### config.mk
export PLATFORM = asap7
export DESIGN_NAME = mem_initiator_dp
export DESIGN_NICKNAME = d
export VERILOG_FILES = /design/src/rtl/mem_init_pkg.sv /design/src/rtl/mem_port_fsm.sv /design/src/rtl/mem_initiator_dp.sv
export SDC_FILE = /design/constraint.sdc
export NUM_CORES = 1
export LEC_CHECK = 0
export BUFFER_PORTS_ARGS = -buffer_cell BUFx3_ASAP7_75t_R
export CORE_MARGIN = 1.5
export CORE_UTILIZATION = 50
export CORNER = BC
export CTS_CLUSTER_DIAMETER = 5
export DETAILED_ROUTE_END_ITERATION = 7
export HOLD_SLACK_MARGIN = 6.0
export PLACE_DENSITY = 0.81
export SLEW_MARGIN = 15
export SYNTH_ARGS = -nofsm -noshare
export SYNTH_HDL_FRONTEND = slang
export SYNTH_SLANG_ARGS = --single-unit
### constraint.sdc
# times in ps, capacitances in fF
create_clock -name clk -period 310 [get_ports clk]
set_clock_uncertainty 5 [all_clocks]
set_input_delay 93 -clock clk [delete_from_list [all_inputs] [get_ports clk]]
set_output_delay 93 -clock clk [all_outputs]
set_load 1 [all_outputs]
### src/rtl/mem_init_pkg.sv
// Shared types and constants for the dual-port memory initiator.
package mem_init_pkg;

  localparam int unsigned WORD_W          = 32;
  localparam int unsigned MASK_W          = 4;
  localparam int unsigned TIMEOUT_DEFAULT = 64;
  // TIMEOUT tops out at 255, so an 8-bit cycle counter is enough.
  localparam int unsigned CNT_W           = 8;

  typedef enum logic [1:0] {
    StIdle,
    StIssue,
    StDone,
    StErr
  } port_state_e;

endpackage

### src/rtl/mem_port_fsm.sv
// One initiator port: accepts a request, drives the memory strobe until a
// response or timeout arrives, then pulses done or err for one cycle.
module mem_port_fsm
  import mem_init_pkg::*;
#(
  parameter bit          WRITE_EN = 1'b0,
  parameter int unsigned TIMEOUT  = TIMEOUT_DEFAULT
) (
  input  logic              clk,
  input  logic              rst,
  input  logic              req,
  input  logic              we,
  input  logic [WORD_W-1:0] addr,
  input  logic [WORD_W-1:0] wdata,
  input  logic [MASK_W-1:0] wmask,
  output logic              ready,
  output logic [WORD_W-1:0] rdata,
  output logic              done,
  output logic              err,
  output logic              mem_read,
  output logic              mem_write,
  output logic [WORD_W-1:0] mem_addr,
  output logic [WORD_W-1:0] mem_wdata,
  output logic [MASK_W-1:0] mem_wmask,
  input  logic [WORD_W-1:0] mem_rdata,
  input  logic              mem_resp
);

  localparam logic [CNT_W-1:0] LastCnt = CNT_W'(TIMEOUT - 1);

  port_state_e       state_q, state_d;
  logic [CNT_W-1:0]  cnt_q, cnt_d;
  logic [WORD_W-1:0] addr_q, addr_d;
  logic [WORD_W-1:0] wdata_q, wdata_d;
  logic [MASK_W-1:0] wmask_q, wmask_d;
  logic              we_q, we_d;
  logic [WORD_W-1:0] rdata_q, rdata_d;

  // Next-state: accept in idle, wait for resp or timeout while issuing.
  always_comb begin
    state_d = state_q;
    cnt_d   = cnt_q;
    addr_d  = addr_q;
    wdata_d = wdata_q;
    wmask_d = wmask_q;
    we_d    = we_q;
    rdata_d = rdata_q;
    unique case (state_q)
      StIdle: begin
        if (req) begin
          addr_d  = addr;
          we_d    = WRITE_EN ? we : 1'b0;
          wdata_d = WRITE_EN ? wdata : '0;
          wmask_d = WRITE_EN ? wmask : '0;
          cnt_d   = '0;
          state_d = (addr[1:0] != 2'b00) ? StErr : StIssue;
        end
      end
      StIssue: begin
        if (mem_resp) begin
          if (!we_q) rdata_d = mem_rdata;
          state_d = StDone;
        end else if (cnt_q == LastCnt) begin
          state_d = StErr;
        end else begin
          cnt_d = cnt_q + 1'b1;
        end
      end
      StDone:  state_d = StIdle;
      StErr:   state_d = StIdle;
      default: state_d = StIdle;
    endcase
  end

  // State and request registers; reset discards any transaction in flight.
  always_ff @(posedge clk) begin
    if (rst) begin
      state_q <= StIdle;
      cnt_q   <= '0;
      addr_q  <= '0;
      wdata_q <= '0;
      wmask_q <= '0;
      we_q    <= 1'b0;
      rdata_q <= '0;
    end else begin
      state_q <= state_d;
      cnt_q   <= cnt_d;
      addr_q  <= addr_d;
      wdata_q <= wdata_d;
      wmask_q <= wmask_d;
      we_q    <= we_d;
      rdata_q <= rdata_d;
    end
  end

  // Outputs decode purely from registered state, so strobes are glitch-free.
  always_comb begin
    ready     = (state_q == StIdle);
    done      = (state_q == StDone);
    err       = (state_q == StErr);
    mem_read  = (state_q == StIssue) && !we_q;
    mem_write = (state_q == StIssue) && we_q;
    mem_addr  = addr_q;
    mem_wdata = wdata_q;
    mem_wmask = wmask_q;
    rdata     = rdata_q;
  end

endmodule

### src/rtl/mem_initiator_dp.sv
// Dual-port memory initiator: read-only port A and read/write port B run
// independent FSMs with no ordering between them.
module mem_initiator_dp
  import mem_init_pkg::*;
#(
  parameter int unsigned TIMEOUT = TIMEOUT_DEFAULT
) (
  input  logic              clk,
  input  logic              rst,
  input  logic              a_req,
  input  logic [WORD_W-1:0] a_addr,
  output logic              a_ready,
  output logic [WORD_W-1:0] a_rdata,
  output logic              a_done,
  output logic              a_err,
  input  logic              b_req,
  input  logic              b_we,
  input  logic [WORD_W-1:0] b_addr,
  input  logic [WORD_W-1:0] b_wdata,
  input  logic [MASK_W-1:0] b_wmask,
  output logic              b_ready,
  output logic [WORD_W-1:0] b_rdata,
  output logic              b_done,
  output logic              b_err,
  output logic              read_a,
  output logic [WORD_W-1:0] address_a,
  input  logic [WORD_W-1:0] rdata_a,
  input  logic              resp_a,
  output logic              read_b,
  output logic              write,
  output logic [WORD_W-1:0] address_b,
  output logic [WORD_W-1:0] wdata,
  output logic [MASK_W-1:0] wmask,
  input  logic [WORD_W-1:0] rdata_b,
  input  logic              resp_b
);

  // Port A never writes; its write-side outputs are constant and dropped.
  logic              unused_a_write;
  logic [WORD_W-1:0] unused_a_wdata;
  logic [MASK_W-1:0] unused_a_wmask;

  mem_port_fsm #(
    .WRITE_EN (1'b0),
    .TIMEOUT  (TIMEOUT)
  ) u_port_a (
    .clk       (clk),
    .rst       (rst),
    .req       (a_req),
    .we        (1'b0),
    .addr      (a_addr),
    .wdata     ('0),
    .wmask     ('0),
    .ready     (a_ready),
    .rdata     (a_rdata),
    .done      (a_done),
    .err       (a_err),
    .mem_read  (read_a),
    .mem_write (unused_a_write),
    .mem_addr  (address_a),
    .mem_wdata (unused_a_wdata),
    .mem_wmask (unused_a_wmask),
    .mem_rdata (rdata_a),
    .mem_resp  (resp_a)
  );

  mem_port_fsm #(
    .WRITE_EN (1'b1),
    .TIMEOUT  (TIMEOUT)
  ) u_port_b (
    .clk       (clk),
    .rst       (rst),
    .req       (b_req),
    .we        (b_we),
    .addr      (b_addr),
    .wdata     (b_wdata),
    .wmask     (b_wmask),
    .ready     (b_ready),
    .rdata     (b_rdata),
    .done      (b_done),
    .err       (b_err),
    .mem_read  (read_b),
    .mem_write (write),
    .mem_addr  (address_b),
    .mem_wdata (wdata),
    .mem_wmask (wmask),
    .mem_rdata (rdata_b),
    .mem_resp  (resp_b)
  );

endmodule

==> results.py, run 1 <==
metrics = {
    "logic_synthesis": {
        "synthCells": 885,
        "yosysSeqAreaShare_pct": 47.4,
        "synth_area_per_cell_sq_um": 0.129,
        "ys_ff_latch": 185,
        "syn-num-nets": 1056,
        "synthesis.area_sq_um": 114,
        "synth_warnings": 1,
        "ys_types": 29,
    },
    "cells_and_area": {
        "finalInstanceArea_sq_um": 149,
        "final_common_cell": "BUFx3",
        "num_antenna_cells": 0,
        "area_growth_pct": 31.2,
        "nNetsFinal": 1367,
        "mostFrequentLayoutCells": "BUFx3, INVx1, DFFHQNx1",
        "layout-drive-gt1-share_pct": 55.4,
    },
    "timing": {
        "rsz0062_at_grt": "no",
        "slew_viol_final": 0,
        "fin_crit_ps": 281,
        "tightest_slew_ps": 105,
        "worst_slew_margin_rel_pct": 67.1,
        "setup_viol_count_final": 0,
        "holdWs_ps": 39.7,
        "min_period_over_period_pct": 90.7,
        "final-hold-violation-count": 0,
        "timing.setup.tns_ps": 0,
        "max_clock_freq_mhz": 3560,
    },
    "route": {
        "routedWlPerCell_microns": 2.13,
        "totalWireLength_mm": 2.81,
        "vias": 8776,
        "drt_pre_antenna_iters": 4,
        "ant_nets": 0,
        "first_iter_violations": 176,
        "routed_via_density": 6.65,
        "drc": 0,
    },
    "job": {
        "drv_cap": 0,
    },
    "floorplan": {
        "die_area_sq_um": 327,
        "die_h_microns": 18.1,
        "initial_core_util_pct": 50.9,
        "ios": 344,
        "num_rows": 55,
        "coreArea_sq_um": 224,
        "chipWidth_microns": 18.1,
    },
    "placement": {
        "place_congestion": 0.564,
        "hpwl_mm": 2.17,
        "placed_area_sq_um": 144,
        "portBuffers": 343,
    },
    "setup_path": {
        "r2r_slack_ps": 88,
        "crit_path_end_kind": "output port",
        "path_max_fanout": 8,
        "arrival_ps": 183,
        "path_class": "reg2out",
        "required_ps": 212,
        "startpoint": "u_port_b.state_q[0]",
        "r2r_start": "u_port_b.cnt_q[0]",
        "start_kind": "flip-flop",
    },
    "power": {
        "finalPower_w": 0.00231,
        "irDropWorstVdd_uv": 5440,
        "p_per_area_mw_per_mm2": 15500,
        "leakagePower_nw": 98.9,
    },
    "global_route": {
        "grt_max_degree": 68,
        "grt_pass1_wl_mm": 4.23,
        "overflow": 0,
        "grt_usage_pct": 10.1,
        "grt_pass1_vias": 8299,
    },
    "clock_network": {
        "numCtsBuffers": 17,
        "cts_tree": "done",
        "cts_resized": 0,
        "post-cts-setup-buffers": 0,
        "clock_path_buffers": 2,
        "clk_latency_ps": 65,
        "path_clk_slew_ps": 18,
        "cts_sinks": 185,
        "htree_num_levels": 4,
        "cts-root-buf": "BUFx4",
        "hold_buffers": 0,
    },
    "min_path": {
        "hold_path_class": "in2reg",
        "hold_path_startpoint": "b_addr[31]",
    },
    "run_status": {
        "status": "finished, final reports clean",
    },
}
==> cells by family (layout without fill, tap and decap cells) <==
kind of cell    count (synthesis)  in the layout  share of synthesized area, %
flops                         185            185                          47.4
buf+inv                       254            578                          11.5
compound gates                208            208                          22.4
simple gates                  238            238                          18.8
==> area by class of cell <==
| cell class | instances | area (sq um) |
|---|---|---|
| Fill cell | 1137 | 74.3 |
| Sequential cell | 185 | 53.9 |
| Multi-Input combinational cell | 446 | 47.0 |
| Timing Repair Buffer | 358 | 31.6 |
| Inverter | 188 | 8.24 |
| Clock buffer | 20 | 3.83 |
| Tap cell | 110 | 3.21 |
| Clock inverter | 12 | 1.71 |
==> layer usage <==
| layer | track usage [%] | vias up | routed length, microns |
|---|---|---|---|
| M1 | - | 3507 | - |
| M2 | 20.1 | 4345 | 925 |
| M3 | 18.6 | 641 | 1210 |
| M4 | 4.06 | 271 | 308 |
| M5 | 7.24 | 6 | 366 |
| M6 | 0 | 6 | 0 |
| M7 | 0 | - | 0 |
==> path summary, 6_finish.rpt <==
kind,cells past startpoint,endpoint
worst max-delay path,3,read_b
worst min-delay path,2,u_port_b.mem_addr[31]
worst max register to register,4,u_port_b.cnt_q[3]
worst min register to register,1,u_port_a.cnt_q[6]
==> sequential cells by signal (all words and copies together), names as in the netlist <==
signal / flops
u_port_b.we_q: 1
u_port_b.mem_addr: 32
u_port_b.mem_wdata: 32
u_port_a.mem_addr: 32
u_port_b.state_q: 2
u_port_b.rdata: 32
u_port_a.cnt_q: 8
u_port_a.state_q: 2
u_port_b.cnt_q: 8
u_port_a.rdata: 32
u_port_b.mem_wmask: 4
==> synth_stat cells (all sizes together) <==
cell | count | area (sq um)
AO32 | 5 | 0.583
AND4 | 6 | 0.627
AND2 | 12 | 1.05
NOR3 | 1 | 0.160
OR3 | 7 | 0.671
OR4 | 3 | 0.306
OA211 | 172 | 20.1
AO211 | 4 | 0.933
DFFHQN | 185 | 53.9
OR5 | 2 | 0.248
NAND2 | 99 | 8.66
AO21 | 8 | 0.700
NOR2 | 10 | 0.875
NAND3 | 1 | 0.160
INV | 188 | 8.22
BUF | 66 | 4.91
OR2 | 73 | 6.39
AND3 | 20 | 1.75
AND5 | 4 | 0.467
OA21 | 5 | 0.510
AOI211 | 7 | 1.22
AO221 | 1 | 0.146
OA31 | 6 | 1.31
==> critical path, cell delays in order (launching register included) <==
cell      delay (ps)
DFFHQNx1          54
INVx1             31
AND3x1            21
BUFx3             14
==> through the flow <==
| stage | cells | setup slack (ps) | util, % |
|---|---|---|---|
| 3_5_place_dp | 1287 | 64.5 | 64.3 |
| 2_1_floorplan | 885 | 81.3 | - |
| 3_3_place_gp | 1287 | 67.0 | 64.3 |
| 5_1_grt | 1319 | 19.8 | 66.8 |
| 6_report | 1319 | 29.0 | 66.8 |
| 4_1_cts | 1319 | 26.8 | 66.8 |
==> report_power, final <==
part	switching [W]	internal (W)	total (W)
clock	0.000397	0.000380	0.000777
sequential	0.0000395	0.00100	0.00104
combinational	0.000194	0.000302	0.000496
total	0.000630	0.00168	0.00231
No activity file was read; power rests on OpenSTA's default activity.
==> run 2, diff against run 1 <==
Settings changed: CORE_MARGIN 1.5 to default.
==> run 2 against run 1 <==
Against the previous run:
- routed wire length fell by 6.6%
- die area fell by 11%
- final area rose by 0.38%
- via count fell by 0.14%
- sequential share of layout area fell by 0.14 points
- flip-flop and latch count did not move
- first-iteration DRC count rose by 24%
- utilization rose by 0.25 points
- clock power rose by 5.7%
- combinational power barely moved
- clock-buffer cell count rose by 2
- critical endpoint is now read_a
==> results.py, run 2 (synthesis results as in run 1) <==
metrics = {
    "timing": {
        "rsz0062_at_grt": "no",
        "setup_viol_count_final": 0,
        "holdWs_ps": 41.5,
        "fin_crit_ps": 301,
        "slew_viol_final": 0,
        "max_clock_freq_mhz": 3330,
        "setup_slack_ps": 9.43,
        "worst_slew_margin_rel_pct": 51.6,
        "min_period_over_period_pct": 97.0,
        "final-hold-violation-count": 0,
        "timing.setup.tns_ps": 0,
        "tightest_slew_ps": 155,
    },
    "setup_path": {
        "path_class": "reg2out",
        "r2r_slack_ps": 93,
        "critPathMaxStageDelay_ps": 62,
        "start_kind": "flip-flop",
        "rr_endpoint": "u_port_b.cnt_q[4]",
        "arrival_ps": 203,
        "r2r_start": "u_port_b.cnt_q[0]",
        "r2r_cells": 4,
        "slowest_stage": "DFFHQNx1",
        "crit_buf_inv": 2,
        "required_ps": 212,
        "cp_num_cells": 3,
        "path_max_fanout": 10,
        "startpoint": "u_port_a.state_q[0]",
        "crit_chain": "INVx2 > AND2x2 > BUFx3",
        "crit_end": "read_a",
        "critical-path-top-delay-family": "flip-flops",
        "crit_path_end_kind": "output port",
    },
    "clock_network": {
        "clk_latency_ps": 63,
        "path_clk_slew_ps": 17,
        "htree_num_levels": 4,
        "numCtsBuffers": 17,
        "clock_path_buffers": 2,
        "cts-root-buf": "BUFx4",
        "cts_tree": "done",
        "cts_sinks": 185,
    },
    "power": {
        "p_per_area_mw_per_mm2": 15700,
        "p_comb_share_pct": 21.0,
        "irDropWorstVdd_uv": 5380,
        "power_frac_seq_pct": 44.2,
        "p_int_w": 0.00174,
        "p_switching_w": 0.000615,
        "swShare_pct": 26.1,
        "pwr-share-clk_pct": 34.8,
        "leakagePower_nw": 99.3,
    },
    "job": {
        "drv_cap": 0,
    },
    "cells_and_area": {
        "final_common_cell": "BUFx3",
        "multi_input_area_sq_um": 47.0,
        "nNetsFinal": 1364,
        "mostFrequentLayoutCells": "BUFx3, INVx1, DFFHQNx1",
        "final_util_pct": 67.1,
        "regArea_sq_um": 53.9,
        "n_fill_cell": 1143,
        "layout-drive-gt1-share_pct": 55.4,
        "num_antenna_cells": 0,
        "area_growth_pct": 31.7,
    },
    "placement": {
        "hpwl_mm": 1.96,
        "portBuffers": 343,
        "place_congestion": 0.576,
        "pre_cts_ws_ps": 61.8,
    },
    "floorplan": {
        "coreArea_sq_um": 224,
        "initial_core_util_pct": 50.9,
        "die_h_microns": 17.1,
        "die_area_sq_um": 292,
        "num_rows": 55,
        "chipWidth_microns": 17.1,
        "ios": 344,
    },
    "global_route": {
        "grt_pass1_wl_mm": 3.99,
        "overflow": 0,
        "grt_pass1_vias": 8258,
        "grt_usage_pct": 10.6,
        "grt_max_degree": 91,
    },
    "route": {
        "wl_m3_mm": 1.18,
        "wl_m4_microns": 282,
        "wl_m2_microns": 884,
        "drc": 0,
        "routed_via_density": 6.66,
        "routedWlPerCell_microns": 2.00,
        "drt_pre_antenna_iters": 4,
        "ant_nets": 0,
        "first_iter_violations": 218,
        "vias": 8764,
        "totalWireLength_mm": 2.63,
    },
    "min_path": {
        "hold_path_class": "in2reg",
    },
    "run_status": {
        "status": "finished, final reports clean",
    },
}
run 2: what timing repair did:
| action | in CTS | in global routing |
|---|---|---|
| setup buffers | 0 | 0 |
| endpoints found under the hold margin | 0 | 0 |
| resized for setup | 1 | 0 |
| hold buffers | 0 | 0 |
| endpoints found under the setup margin | 1 | 0 |
run 2: layer usage:
layer | global-route usage (%) | vias up | share of wire [%]
M1 | - | 3501 | -
M6 | 0 | 0 | 0
M2 | 22.3 | 4401 | 34
M4 | 3.67 | 278 | 11
M7 | 0 | - | 0
M3 | 19.7 | 584 | 45
M5 | 6.64 | 0 | 11
run 2: worst min path at each step:
| stage | cells past startpoint | slack, ps | endpoint | startpoint |
|---|---|---|---|---|
| after floorplan | 1 | 41 | u_port_a.cnt_q[6] | u_port_a.cnt_q[6] |
| after global placement | 1 | 42 | u_port_a.cnt_q[6] | u_port_a.cnt_q[6] |
| after detailed placement | 1 | 43 | u_port_a.cnt_q[6] | u_port_a.cnt_q[6] |
| after CTS | 2 | 40 | u_port_b.mem_wdata[18] | b_wdata[18] |
| after global routing | 2 | 37 | u_port_a.rdata[10] | rdata_a[10] |
| final | 2 | 41 | u_port_a.mem_addr[25] | a_addr[25] |
run 2: layout make-up:
class / instances / area share (%)
flip-flops and latches: 185 / 36.0
multi-input cells: 446 / 31.3
repair buffers: 355 / 20.9
inverters: 188 / 5.50
clock buffers: 22 / 3.03
well taps: 110 / 2.14
clock inverters: 10 / 1.17
run 2: metrics by stage:
step                total power (W)  cell area [sq um]  instances
global route                0.00241                150       1316
floorplan                   0.00137                114        885
global placement            0.00156                144       1284
finish                      0.00236                150       1316
CTS                         0.00236                150       1316
detailed placement          0.00156                144       1284
run 2: power by group through the flow:
| stage | clock, W | combinational, W | sequential [W] |
|---|---|---|---|
| finish | 0.000821 | 0.000494 | 0.00104 |
| global route | 0.000851 | 0.000515 | 0.00105 |
| CTS | 0.000826 | 0.000495 | 0.00104 |
| detailed placement | 0 | 0.000493 | 0.00107 |
| global placement | 0 | 0.000488 | 0.00107 |
| floorplan | 0 | 0.000305 | 0.00107 |
run 2: worst reg2reg max path, stage by stage, from the launching register on:
cell and delay (ps):
DFFHQNx1 51, OR5x2 51, OR4x1 55, AND5x1 33, OA31x2 17
